$ cat config.mk
export PLATFORM = asap7
export DESIGN_NAME = oversampling_edge_serializer
export DESIGN_NICKNAME = d
export VERILOG_FILES = /design/src/rtl/oversampling_edge_serializer.sv
export SDC_FILE = /design/constraint.sdc
export NUM_CORES = 1
export LEC_CHECK = 0
export ABC_AREA = 1
export BUFFER_PORTS_ARGS = -buffer_cell BUFx2_ASAP7_75t_R
export CAP_MARGIN = 20
export CORE_ASPECT_RATIO = 2
export CORE_UTILIZATION = 65
export CORNER = WC
export CTS_BUF_LIST = BUFx4_ASAP7_75t_R BUFx8_ASAP7_75t_R BUFx16f_ASAP7_75t_R
export CTS_CLUSTER_DIAMETER = 20
export DETAILED_ROUTE_END_ITERATION = 7
export PLACE_DENSITY = 0.87
export REMOVE_ABC_BUFFERS = 1
export SYNTH_ARGS = -nofsm -noshare
export SYNTH_HDL_FRONTEND = slang
export SYNTH_SLANG_ARGS = --single-unit
$ cat constraint.sdc
# times in ps, capacitances in fF
create_clock -name CLK_PARALLEL -period 974 [get_ports CLK_PARALLEL]
set_input_delay 194.8 -clock CLK_PARALLEL [delete_from_list [all_inputs] [get_ports CLK_PARALLEL]]
set_output_delay 194.8 -clock CLK_PARALLEL [all_outputs]
set_load 0.5 [all_outputs]
$ cat src/rtl/oversampling_edge_serializer.sv
// Interval-to-oversampled-word serializer; one edge per 64-sample word at most.
// Optional EDGE_COUNT output: define OVERSAMPLING_SERIALIZER_EDGE_COUNT_EN.
module oversampling_edge_serializer #(
  parameter int DELAY_WIDTH = 20
) (
  input  logic                   CLK_PARALLEL,
  input  logic                   RESET,
  input  logic                   ENABLE,
  input  logic                   DELAY_VALID,
  output logic                   DELAY_READY,
  input  logic [DELAY_WIDTH-1:0] DELAY_IN,
  output logic [63:0]            PARALLEL_OUT,
  output logic                   EDGE_FLAG,
  output logic [5:0]             EDGE_BIT,
  output logic                   UNDERRUN
`ifdef OVERSAMPLING_SERIALIZER_EDGE_COUNT_EN
  ,
  output logic [31:0]            EDGE_COUNT
`endif
);

  localparam int TW = DELAY_WIDTH + 1;

  typedef enum logic {
    S_IDLE,
    S_ARMED
  } state_e;

  state_e                 state_q, state_d;
  logic [TW-1:0]          t_q, t_d;
  logic                   lvl_q, lvl_d;
  logic                   nxt_vld_q, nxt_vld_d;
  logic [DELAY_WIDTH-1:0] nxt_val_q, nxt_val_d;
  logic [63:0]            word_q, word_d;
  logic                   eflag_q, eflag_d;
  logic [5:0]             ebit_q, ebit_d;
  logic                   under_q, under_d;

  logic                   consume;
  logic                   t_low;
  logic [5:0]             pos;
  logic [63:0]            hi_mask;
  logic [DELAY_WIDTH-1:0] din_clamped;
  logic [TW-1:0]          nxt_ext;

  // Intervals shorter than one word would allow two edges per word.
  assign din_clamped = (DELAY_IN < DELAY_WIDTH'(64)) ?
                       DELAY_WIDTH'(64) : DELAY_IN;

  assign nxt_ext = {1'b0, nxt_val_q};
  assign t_low   = (t_q < TW'(64));
  assign pos     = t_q[5:0];
  assign hi_mask = {64{1'b1}} << pos;

  always_comb begin
    state_d   = state_q;
    t_d       = t_q;
    lvl_d     = lvl_q;
    nxt_vld_d = nxt_vld_q;
    nxt_val_d = nxt_val_q;
    word_d    = {64{lvl_q}};
    eflag_d   = 1'b0;
    ebit_d    = 6'd0;
    under_d   = under_q;
    consume   = 1'b0;

    unique case (state_q)
      S_IDLE: begin
        if (ENABLE && nxt_vld_q) begin
          t_d     = nxt_ext;
          consume = 1'b1;
          state_d = S_ARMED;
        end
      end
      S_ARMED: begin
        if (!t_low) begin
          t_d = t_q - TW'(64);
        end else begin
          word_d  = lvl_q ? ~hi_mask : hi_mask;
          eflag_d = 1'b1;
          ebit_d  = pos;
          lvl_d   = ~lvl_q;
          if (ENABLE) begin
            if (nxt_vld_q) begin
              // Re-basing on t_q keeps edges exact with no drift.
              t_d     = t_q + nxt_ext - TW'(64);
              consume = 1'b1;
            end else begin
              under_d = 1'b1;
              state_d = S_IDLE;
            end
          end
        end
        if (!ENABLE) begin
          t_d     = '0;
          state_d = S_IDLE;
        end
      end
      default: begin
        state_d = S_IDLE;
      end
    endcase

    DELAY_READY = !RESET && (!nxt_vld_q || consume);

    if (consume) begin
      nxt_vld_d = 1'b0;
    end
    if (DELAY_VALID && DELAY_READY) begin
      nxt_vld_d = 1'b1;
      nxt_val_d = din_clamped;
    end
  end

  always_ff @(posedge CLK_PARALLEL) begin
    if (RESET) begin
      state_q   <= S_IDLE;
      t_q       <= '0;
      lvl_q     <= 1'b0;
      nxt_vld_q <= 1'b0;
      nxt_val_q <= '0;
      word_q    <= '0;
      eflag_q   <= 1'b0;
      ebit_q    <= 6'd0;
      under_q   <= 1'b0;
    end else begin
      state_q   <= state_d;
      t_q       <= t_d;
      lvl_q     <= lvl_d;
      nxt_vld_q <= nxt_vld_d;
      nxt_val_q <= nxt_val_d;
      word_q    <= word_d;
      eflag_q   <= eflag_d;
      ebit_q    <= ebit_d;
      under_q   <= under_d;
    end
  end

  assign PARALLEL_OUT = word_q;
  assign EDGE_FLAG    = eflag_q;
  assign EDGE_BIT     = ebit_q;
  assign UNDERRUN     = under_q;

`ifdef OVERSAMPLING_SERIALIZER_EDGE_COUNT_EN
  logic [31:0] cnt_q, cnt_d;

  assign cnt_d = eflag_d ? cnt_q + 32'd1 : cnt_q;

  always_ff @(posedge CLK_PARALLEL) begin
    if (RESET) begin
      cnt_q <= '0;
    end else begin
      cnt_q <= cnt_d;
    end
  end

  assign EDGE_COUNT = cnt_q;
`endif

endmodule

Word-level counts from Yosys, hierarchy flattened
Index checks and enable logic that the tools add are counted.
{ "classes": {"eq_ne": 2, "n_reduce_logical": 12, "n_mux": 20, "shifts": 1, "add_sub_neg": 3, "n_lt_le_gt_ge": 2, "bitwise": 5} }
{ "ops": {"columns": ["operator", "n"], "rows": [
  ["64-bit 2-to-1 mux", 3],
  ["21-bit 2-to-1 mux", 4],
  ["64-bit NOT", 1],
  ["64-bit by 6-bit left shift with 64-bit output (first input constant)", 1],
  ["21-bit case mux with 2 select lines", 1],
  ["21-bit by 7-bit subtractor with 21-bit output (second input constant)", 2],
  ["21-bit by 20-bit adder with 21-bit output", 1],
  ["21-bit by 7-bit less-than comparator with 1-bit output (second input constant)", 1],
  ["20-bit by 7-bit less-than comparator with 1-bit output (second input constant)", 1],
  ["20-bit 2-to-1 mux", 1],
  ["1-bit 2-to-1 mux", 9],
  ["4-bit inequality test (second input constant)", 1],
  ["1-bit NOT", 4],
  ["1-bit case mux with 2 select lines", 2],
  ["2-bit AND reduction", 2],
  ["4-bit AND reduction", 1],
  ["1-bit logical AND", 3],
  ["3-bit OR reduction", 1],
  ["1-bit zero test", 2],
  ["2-bit inequality test (second input constant)", 1],
  ["2-bit nonzero test", 1],
  ["2-bit OR reduction", 1],
  ["1-bit logical OR", 1]
]} }
{ "totals": {"ff_bits": 116, "inputBits": 24, "wordCells": 54, "output_inout_bits": 73} }

Longest topological paths before layout
Gate-level depths: netlist (run 1).
{ "logic_depth": {"depth_word": 8, "ltp_mapped": 16} }

Least setup slack after synthesis (run 1)
Ideal clock, no wire load.
{ "synth_timing": {"kind": "register -> output", "startpoint": "register t_q[8]", "endpoint": "output port DELAY_READY", "required_ps": 779.2, "t_arrival_ps": 410.4, "path_slack_ps": 368.8, "stages_incl_launch_ff": 11, "path_buffers": 1, "cell_sequence": "DFFHQNx1 > NAND3x2 > INVx4 > AND2x4 > AND3x4 > AND4x1 > BUFx6f > AOI21x1 > OAI21x1 > NAND2x1 > INVx3"} }
{ "synth_between": {"elab_chain_len": 5} }
{ "synth_rtl": {"columns": ["element", "line_no", "rtl"], "rows": [
  ["start: declaration", "30", "logic [TW-1:0] t_q, t_d;"],
  ["start signal: assignment", "128", "t_q <= t_d;"],
  ["21-bit by 7-bit less-than comparator with 1-bit output", "51", "assign t_low = (t_q < TW'(64));"],
  ["1-bit 2-to-1 mux", "76", "if (!t_low) begin"],
  ["1-bit case mux with 2 select lines", "67", "unique case (state_q)"],
  ["1-bit logical OR", "104", "DELAY_READY = !RESET && (!nxt_vld_q || consume);"],
  ["1-bit logical AND", "104", null],
  ["end: declaration", "10", "output logic DELAY_READY,"]
]} }
Every way passes these cells.

Final worst setup path (run 1)
{ "layout_timing": {"startpoint": "register t_q[6]", "endpoint": "output port DELAY_READY"} }
The elaborated chain is that of the path after synthesis.

==> results of run 1 <==
[power groups by stage]
stage	combinational, mW	sequential, mW	clock, mW
floorplan	0.112	0.131	0
global placement	0.131	0.131	0
detailed placement	0.133	0.131	0
CTS	0.133	0.128	0.172
global route	0.139	0.128	0.176
finish	0.133	0.128	0.171
[worst max-delay path, cell delays in order (launching register included)]
cell	delay, ps
DFFHQNx1_ASAP7_75t_R	126
NAND3x2_ASAP7_75t_R	37
INVx4_ASAP7_75t_R	22
AND2x4_ASAP7_75t_R	35
AND3x4_ASAP7_75t_R	41
AND4x1_ASAP7_75t_R	95
AOI21x1_ASAP7_75t_R	31
OAI21x1_ASAP7_75t_R	43
NAND2x1_ASAP7_75t_R	35
INVx3_ASAP7_75t_R	17
BUFx2_ASAP7_75t_R	28
[metal layers]
layer | wire, um | up-vias | GRT usage (%) | part of all wire (%)
M1 | - | 3579 | - | -
M2 | 643 | 4637 | 18.0 | 26
M3 | 1630 | 335 | 32.5 | 65
M4 | 138 | 75 | 2.66 | 5.5
M5 | 79 | 0 | 3.70 | 3.2
M6 | 0 | 0 | 0 | 0
M7 | 0 | - | 0 | 0
[synthesized netlist by cell type (27+ instances only)]
master                instances
OAI21x1_ASAP7_75t_R         111
NAND2x1_ASAP7_75t_R          96
OA21x2_ASAP7_75t_R           43
AND2x2_ASAP7_75t_R           46
AO21x1_ASAP7_75t_R           41
OR3x1_ASAP7_75t_R            27
AOI21x1_ASAP7_75t_R         110
BUFx2_ASAP7_75t_R            39
XOR2x2_ASAP7_75t_R           51
DFFHQNx1_ASAP7_75t_R        116
INVx1_ASAP7_75t_R           170
NOR2x1_ASAP7_75t_R          135
[cell families (layout without fill, tap and decap cells)]
family          count (synthesis)  in the layout  share of synthesized area, %
simple gates                  359            359                          26.4
compound gates                314            314                          27.9
buf+inv                       232            313                          10.4
flops                         116            116                          26.8
xor+xnor                       66             66                          8.38
fa+ha+maj                       1              1                         0.162
[flip-flops by register name, summed over array words and instances, names as in the netlist]
register      flops
lvl_q             1
nxt_val_q        20
t_q              21
PARALLEL_OUT     64
EDGE_BIT          6
nxt_vld_q         1
EDGE_FLAG         1
state_q           1
UNDERRUN          1
[cell type report]
class	instances	area, um^2	share of cell area, %
Multi-Input combinational cell	740	79.4	56.6
Inverter	175	7.89	5.62
Timing Repair Buffer	107	7.89	5.62
Clock buffer	22	6.33	4.51
Clock inverter	9	0.787	0.561
Sequential cell	116	33.8	24.1
Tap cell	144	4.20	2.99
[placed cells by master, fill, tap and decap left out, types with 43 or more instances in the layout]
cell	netlist	routed
AND2x2_ASAP7_75t_R	46	46
OAI21x1_ASAP7_75t_R	111	111
BUFx2_ASAP7_75t_R	39	105
INVx1_ASAP7_75t_R	170	168
NAND2x1_ASAP7_75t_R	96	96
AOI21x1_ASAP7_75t_R	110	110
NOR2x1_ASAP7_75t_R	135	135
XOR2x2_ASAP7_75t_R	51	51
DFFHQNx1_ASAP7_75t_R	116	115
OA21x2_ASAP7_75t_R	43	43
[worst paths after layout]
check                            start                          to  slack, ps  cells after the start
max                t_q[6]$_SDFFE_PP0P_                 DELAY_READY        107                     10
min                       DELAY_IN[19]  nxt_val_q[19]$_SDFFE_PP0P_         65                      3
max reg2reg        t_q[6]$_SDFFE_PP0P_         t_q[2]$_SDFFE_PP0P_        213                     11
min reg2reg  nxt_val_q[6]$_SDFFE_PP0P_   nxt_val_q[6]$_SDFFE_PP0P_        103                      1
==> results.toml, run 1 <==
[place]
globalplace.congestion = 0.573
numPortBuffers = 96
dp_cells = 1282
place_worst_setup_slack_ps = 232
hpwlAfterDp_um = 2000
placed_cell_area_um2 = 133

[layout]
antenna_cells_inserted = 0
finalCoreUtilization_pct = 73.4
area.growth.synth_to_final_pct = 11.1
layout.nets = 1182
drive_gt1_share_pct = 26.9
finish.cell_count_without_fillers = 1313
finish.instance_area_um2 = 140
layout.filler_cells = 954

[global_routing]
grtUsageTotal_pct = 12.2
grt_max_degree = 54
overflow = 0
number_of_global_route_vias_before_repair = 8309
global_route_wire_length_before_repair_um = 3960

[sta]
worst_slew_margin_rel_pct = 22.1
grt_setup_unrepaired = "false"
fin_crit_sh_pct = 89.1
setup_viol = 0
final.setup.tns_ps = 0
worst-slew-pin-transition_ps = 249
slew_violations = 0
timing.final.hold_violations = 0
post-route-worst-setup-slack_ps = 107
timing.hold.ws_ps = 65.4
max_clock_freq_mhz = 1150
minimum_clock_period_after_layout_ps = 867
finClkSkew_ps = 11.6

[logic_synthesis]
syn-cell-area_um2 = 126
dominantRegCellSynth = "DFFHQNx1_ASAP7_75t_R"
share_of_flip_flops_with_an_asynchronous_set_or_reset_pct = 0
syn-instance-count = 1088
ys_top_cells_by_area = "DFFHQNx1_ASAP7_75t_R 27%, OAI21x1_ASAP7_75t_R 10%, AOI21x1_ASAP7_75t_R 10%, NOR2x1_ASAP7_75t_R 9.4%, NAND2x1_ASAP7_75t_R 6.6%"
yosys_warnings = 1
synth_sequential_area_ratio_pct = 26.8
netlist-cell-type-count = 38
post_synth.cell_area_avg_um2 = 0.116
number_of_storage_elements_in_the_synthesis_netlist = 116
synth.top_cell.area_share_pct = 26.8
yosysTopAreaCell = "DFFHQNx1_ASAP7_75t_R"

[setup_path]
end_kind = "output port"
crit_arrival_ps = 673
setup.worst_path.class = "flop to output port"
worst_path_required_time_ps = 779
critPathLaunchType = "flop"
worstPathMaxFanout = 7

[route]
drt_pass1_iterations = 4
post_drt_via_cell_ratio = 6.57
detailroute.via_count = 8626
drt_iter0_drc = 230
antenna_nets_post_route = 0
route.final.wire_length_um = 2490
route.detailed.drc = 0
routedWlPerCell_um = 1.90

[clocking]
cts_hold_buffers = 0
clock-root-buffer = "BUFx4_ASAP7_75t_R"
clock_sinks = 116
worst_skew_pair.late_latency_ps = 160
cts.path.max_buffers = 2
post_cts_resize_count = 0
cts.repair_timing.setup_buffer_count = 0
clkSlewWorstSetupHoldPaths_ps = 21
ctsHtreeMaxLevel = 4
cts_inserted_buffers = 17
tritoncts = "done"

[die]
core_area_um2 = 191
x_dimension_of_the_die_um = 11.9
initial_core_util_pct = 66.1
rows = 72
pin_count = 97
chipHeight_um = 21.7
die-area_um2 = 257

[power_and_ir_drop]
sequential_share_of_power_pct = 29.5
net-switching-power_uw = 141
design_power_total_uw = 433
power.leakage_nw = 1800
ir_worst_vdd_uv = 2050
p_per_area_mw_per_mm2 = 3080
combinational_power_share_pct = 30.8
cellInternalPower_uw = 290
part_of_the_total_power_dissipated_in_the_clock_network_pct = 39.6
switching_share_pct = 32.6

[outcome]
outcome = "complete, no violations"

[hold_path]
min-delay-path-class = "input port to flop"

[flow_run]
drv_cap = 0
(Power assumes the default switching activity.)
==> run 2, diff against run 1 <==
clock period = 1045 ps   (was 974 ps; I/O delays follow)
==> results.toml, run 2 (same netlist as run 1, synthesis figures left out) <==
[route]
drt_iter0_drc = 144
detailroute.via_count = 8655
routedWlPerCell_um = 1.89
post_drt_via_cell_ratio = 6.59
route.final.wire_length_um = 2480
antenna_nets_post_route = 0
drt_pass1_iterations = 4
route.detailed.drc = 0

[hold_path]
min-delay-path-class = "input port to flop"
holdCritStartpoint = "DELAY_IN[19]"
hold_path_depth = 3
hold_end = "nxt_val_q[19]$_SDFFE_PP0P_"

[setup_path]
worstPathMaxFanout = 7
startpoint = "t_q[6]$_SDFFE_PP0P_"
end_kind = "output port"
reg2reg_slack_ps = 279
cp_slowest_cell = "DFFHQNx1_ASAP7_75t_R"
critical-path-top-delay-family = "simple AND/OR/NAND/NOR gates"
rr_startpoint = "t_q[6]$_SDFFE_PP0P_"
reg2reg_path_depth = 11
timing.critical_path.cells = "NAND3x2, INVx4, AND2x4, AND3x4, AND4x1, AOI21x1, OAI21x1, NAND2x1, INVx3, BUFx2"
worstReg2RegEnd = "t_q[14]$_SDFFE_PP0P_"
worstPathBufferInverterCount = 3
setup.worst_path.class = "flop to output port"
worst_path_required_time_ps = 836
timing.critical_path.slowest_cell_delay_ps = 126
crit_arrival_ps = 676
critPathLaunchType = "flop"

[power_and_ir_drop]
p_per_area_mw_per_mm2 = 2900
ir_worst_vdd_uv = 2260
power.leakage_nw = 1800
design_power_total_uw = 408

[place]
hpwlAfterDp_um = 2040
globalplace.congestion = 0.573
dp_cells = 1281
numPortBuffers = 96

[layout]
layout.nets = 1181
layout.filler_cells = 957
finish.cell_count_without_fillers = 1313
drive_gt1_share_pct = 26.9
multi_input_area_um2 = 79.4
mostFrequentLayoutCell = "INVx1_ASAP7_75t_R"
area.growth.synth_to_final_pct = 11.5
finalCoreUtilization_pct = 73.7
antenna_cells_inserted = 0
ff_latch_area_um2 = 33.8
most-common-layout-cells = "168 x INVx1_ASAP7_75t_R, 135 x NOR2x1_ASAP7_75t_R, 115 x DFFHQNx1_ASAP7_75t_R"
max_ffs_per_register = 64

[sta]
final.setup.tns_ps = 0
worst-slew-pin-transition_ps = 266
slew_violations = 0
setup_viol = 0
grt_setup_unrepaired = "false"
max_clock_freq_mhz = 1130
timing.final.hold_violations = 0
fin_crit_sh_pct = 84.7
minimum_clock_period_after_layout_ps = 885
worst_slew_margin_rel_pct = 16.9
finClkSkew_ps = 12.2

[flow_run]
drv_cap = 0

[die]
chipHeight_um = 21.7
x_dimension_of_the_die_um = 11.9
rows = 72
pin_count = 97
die-area_um2 = 257
core_area_um2 = 191
initial_core_util_pct = 66.1

[clocking]
ctsHtreeMaxLevel = 4
post_cts_resize_count = 0
clock_sinks = 116
cts_inserted_buffers = 17
worst_skew_pair.late_latency_ps = 160
cts.path.max_buffers = 2
cts.repair_timing.setup_buffer_count = 0
clkSlewWorstSetupHoldPaths_ps = 22
clock-root-buffer = "BUFx4_ASAP7_75t_R"
tritoncts = "done"
cts_hold_buffers = 0

[outcome]
outcome = "complete, no violations"

[global_routing]
global_route_wire_length_before_repair_um = 3940
overflow = 0
grtUsageTotal_pct = 12.2
grt_max_degree = 56
number_of_global_route_vias_before_repair = 8244
==> run 2: changes by cell type in the layout (fill, tap and decap cells not counted), sizes merged <==
cell     change
CKINVDC      +2
BUF          -1
INV          -1
==> run 2: power breakdown <==
group / switching [mW] / leakage [nW] / internal, mW
logic: 0.0728 / 1340 / 0.0500
registers: 0.00669 / 303 / 0.112
clock network: 0.0543 / 155 / 0.110
==> run 2: final cells by class <==
class | count | area share (%)
Timing Repair Buffer | 106 | 5.55
Tap cell | 144 | 2.98
Inverter | 175 | 5.60
Sequential cell | 116 | 24.0
Clock buffer | 22 | 4.54
Multi-Input combinational cell | 740 | 56.3
Clock inverter | 10 | 0.983
==> run 2: how the worst max path moves through the flow <==
stage	depth (start not counted)	end
2_1_floorplan	5	PARALLEL_OUT[55]$_SDFF_PP0_
3_3_place_gp	9	t_q[14]$_SDFFE_PP0P_
3_5_place_dp	9	t_q[14]$_SDFFE_PP0P_
4_1_cts	10	DELAY_READY
5_1_grt	10	DELAY_READY
6_report	10	DELAY_READY
==> run 2: per-layer routing <==
metal	vias to the layer above	wire length [um]	GRT usage (%)	part of all wire [%]
M1	3578	-	-	-
M2	4645	635	17.6	26
M3	358	1630	32.8	66
M4	74	138	2.93	5.6
M5	0	77	3.61	3.1
M6	0	0	0	0
M7	-	0	0	0
==> run 2: worst register-to-register path, stage delays in order, from the launching register on <==
cell and delay [ps]:
DFFHQNx1_ASAP7_75t_R 126, NAND3x2_ASAP7_75t_R 39, INVx4_ASAP7_75t_R 22, AND2x4_ASAP7_75t_R 36, AND3x4_ASAP7_75t_R 41, AND4x1_ASAP7_75t_R 93, NAND3x1_ASAP7_75t_R 36, OAI21x1_ASAP7_75t_R 111
BUFx2_ASAP7_75t_R 96, INVx1_ASAP7_75t_R 71, OA21x2_ASAP7_75t_R 50, AOI21x1_ASAP7_75t_R 18
==> run 2: through the flow <==
stage	setup WS [ps]	cell area [um^2]	hold WS (ps)
floorplan	17.0	121	90.8
global placement	295	133	102
detailed placement	288	133	101
CTS	163	141	74.9
global route	142	141	73.0
finish	160	141	78.5
==> run 3, diff against run 2 <==
ABC_AREA = 0   (was 1)
CORE_UTILIZATION = 54   (was 65)
PLACE_DENSITY = 0.78   (was 0.87)
clock period = 710 ps   (was 1045 ps; I/O delays follow)
==> results.toml, run 3 <==
[outcome]
outcome = "complete, no violations"

[setup_path]
cp_slowest_cell = "DFFHQNx1_ASAP7_75t_R"
crit_arrival_ps = 548
end_kind = "output port"
timing.critical_path.cells = "AND5x2, AND4x2, AND2x4, OA21x2, NOR2x2, NOR2x2, BUFx2"
worst_path_required_time_ps = 568
worstPathMaxFanout = 9
cpMostUsedCell = "NOR2x2_ASAP7_75t_R"
timing.critical_path.slowest_cell_delay_ps = 86
setup.worst_path.class = "flop to output port"
critPathLaunchType = "flop"

[logic_synthesis]
synth_adder_area_share_pct = 0.528
syn-instance-count = 903
yosys-top-cells-count = "116 x DFFHQNx1_ASAP7_75t_R, 102 x INVx1_ASAP7_75t_R, 82 x OA21x2_ASAP7_75t_R, 82 x XNOR2x2_ASAP7_75t_R, 79 x AND2x2_ASAP7_75t_R"
synth_most_common_cell = "DFFHQNx1_ASAP7_75t_R"
synth.top_cell.area_share_pct = 29.9
post_synth.cell_area_avg_um2 = 0.125
ys_top_cells_by_area = "DFFHQNx1_ASAP7_75t_R 30%, XNOR2x2_ASAP7_75t_R 12%, OA21x2_ASAP7_75t_R 7.4%, AND2x2_ASAP7_75t_R 6.1%, AND3x1_ASAP7_75t_R 4.1%"
dominantRegCellSynth = "DFFHQNx1_ASAP7_75t_R"
number_of_storage_elements_in_the_synthesis_netlist = 116
syn-cell-area_um2 = 113
yosys_warnings = 1
synth_compound_gate_area_share_pct = 23.7
simple_logic_cell_fraction_of_the_synthesized_area_pct = 21.3
synth_xor_xnor_area_share_pct = 15.1
synth_sequential_area_ratio_pct = 29.9
synth_comb_area_leader = "compound AO/OA/AOI/OAI gates"
yosysTopAreaCell = "DFFHQNx1_ASAP7_75t_R"
netlist-cell-type-count = 45
share_of_flip_flops_with_an_asynchronous_set_or_reset_pct = 0

[place]
dp_cells = 1100
globalplace.congestion = 0.554
hpwlAfterDp_um = 1590
placed_cell_area_um2 = 120
numPortBuffers = 96

[clocking]
worst_skew_pair.late_latency_ps = 163
cts.path.max_buffers = 2
cts_hold_buffers = 0
tritoncts = "done"
clock-root-buffer = "BUFx4_ASAP7_75t_R"
cts_inserted_buffers = 17
clkSlewWorstSetupHoldPaths_ps = 20
clock_sinks = 116
ctsHtreeMaxLevel = 4

[die]
die-area_um2 = 275
x_dimension_of_the_die_um = 12.2
pin_count = 97
rows = 75
core_area_um2 = 207
chipHeight_um = 22.5
initial_core_util_pct = 54.8

[sta]
grt_setup_unrepaired = "false"
timing.final.hold_violations = 0
finClkSkew_ps = 17.5
timing.hold.ws_ps = 17.5
worst-slew-pin-transition_ps = 237
minimum_clock_period_after_layout_ps = 690
fin_crit_sh_pct = 97.2
worst_slew_margin_rel_pct = 25.8
setup_viol = 0
max_clock_freq_mhz = 1450
slew_violations = 0

[route]
detailroute.via_count = 7393
route.final.wire_length_um = 2060
post_drt_via_cell_ratio = 6.51
drt_pass1_iterations = 4
antenna_nets_post_route = 0
drt_iter0_drc = 164
routedWlPerCell_um = 1.82
route.detailed.drc = 0

[layout]
most-common-layout-cells = "116 x BUFx2_ASAP7_75t_R, 114 x DFFHQNx1_ASAP7_75t_R, 101 x INVx1_ASAP7_75t_R"
layout.filler_cells = 1058
layout.nets = 997
antenna_cells_inserted = 0
finish.instance_area_um2 = 128
area.growth.synth_to_final_pct = 12.9
max_ffs_per_register = 64
drive_gt1_share_pct = 49.6
mostFrequentLayoutCell = "BUFx2_ASAP7_75t_R"
finish.cell_count_without_fillers = 1135

[global_routing]
m4_usage_pct = 2.59
overflow = 0
number_of_global_route_vias_before_repair = 7066
grt.m2_usage_pct = 16.7
grt_max_degree = 58
grtUsageTotal_pct = 9.45
global_route.usage.m3_pct = 22.8
grt_most_used_layer = "M3"
global_route_wire_length_before_repair_um = 3340

[power_and_ir_drop]
p_per_area_mw_per_mm2 = 4440
power.leakage_nw = 1800
ir_worst_vdd_uv = 2880
design_power_total_uw = 568

[hold_path]
min-delay-path-class = "input port to flop"

[flow_run]
drv_cap = 0
[run 3: worst paths after layout]
path,startpoint,to,slack [ps],cells after the start
max,t_q[6]$_SDFFE_PP0P_,DELAY_READY,20,7
min reg2reg,nxt_val_q[15]$_SDFFE_PP0P_,nxt_val_q[15]$_SDFFE_PP0P_,119,2
max reg2reg,t_q[6]$_SDFFE_PP0P_,PARALLEL_OUT[32]$_SDFF_PP0_,65,9
min,DELAY_IN[8],nxt_val_q[8]$_SDFFE_PP0P_,17,2
[run 3: cell type report]
type / instances / area (um^2) / share of cell area [%]
Timing Repair Buffer: 122 / 9.07 / 7.09
Clock inverter: 6 / 0.467 / 0.365
Clock buffer: 26 / 6.81 / 5.32
Sequential cell: 116 / 33.9 / 26.5
Tap cell: 150 / 4.37 / 3.42
Inverter: 102 / 4.49 / 3.51
Multi-Input combinational cell: 613 / 68.8 / 53.8
[run 3: layer usage]
layer,share of wire (%),up-vias,wire (um)
M6,0,0,0
M7,0,-,0
M5,2.4,0,50
M3,60,301,1230
M1,-,3119,-
M2,32,3920,656
M4,6.2,53,127
[run 3: cells by family after synthesis]
logic type	Yosys count
flops	116
xor+xnor	106
compound gates	241
fa+ha+maj	4
buf+inv	174
simple gates	262
[run 3: power breakdown]
| group | total (mW) | internal (mW) | leakage (nW) | switching (mW) |
|---|---|---|---|---|
| clock network | 0.237 | 0.166 | 152 | 0.0713 |
| logic | 0.153 | 0.0838 | 1340 | 0.0682 |
| registers | 0.177 | 0.167 | 305 | 0.00962 |
[run 3: worst max-delay path: cells and delay by family, from the launching register on]
kind | cells | cell delay (ps)
flip-flops | 1 | 86
buffers and inverters | 1 | 37
AND/OR/NAND/NOR | 5 | 228
AO/OA/AOI/OAI | 1 | 40
[run 3: timing repair]
action,4_1_cts,5_1_grt
pin swaps,0,1
setup buffers,3,1
endpoints found under the setup margin,1,1
gates resized for setup,0,3
[run 3: stage by stage]
stage / util, % / TNS [ps] / setup slack (ps)
floorplan: - / -831 / -155
global placement: 58.2 / 0 / 85.4
detailed placement: 58.2 / 0 / 76.4
CTS: 61.7 / 0 / 0.731
global route: 61.9 / 0 / 1.51
finish: 61.9 / 0 / 19.9
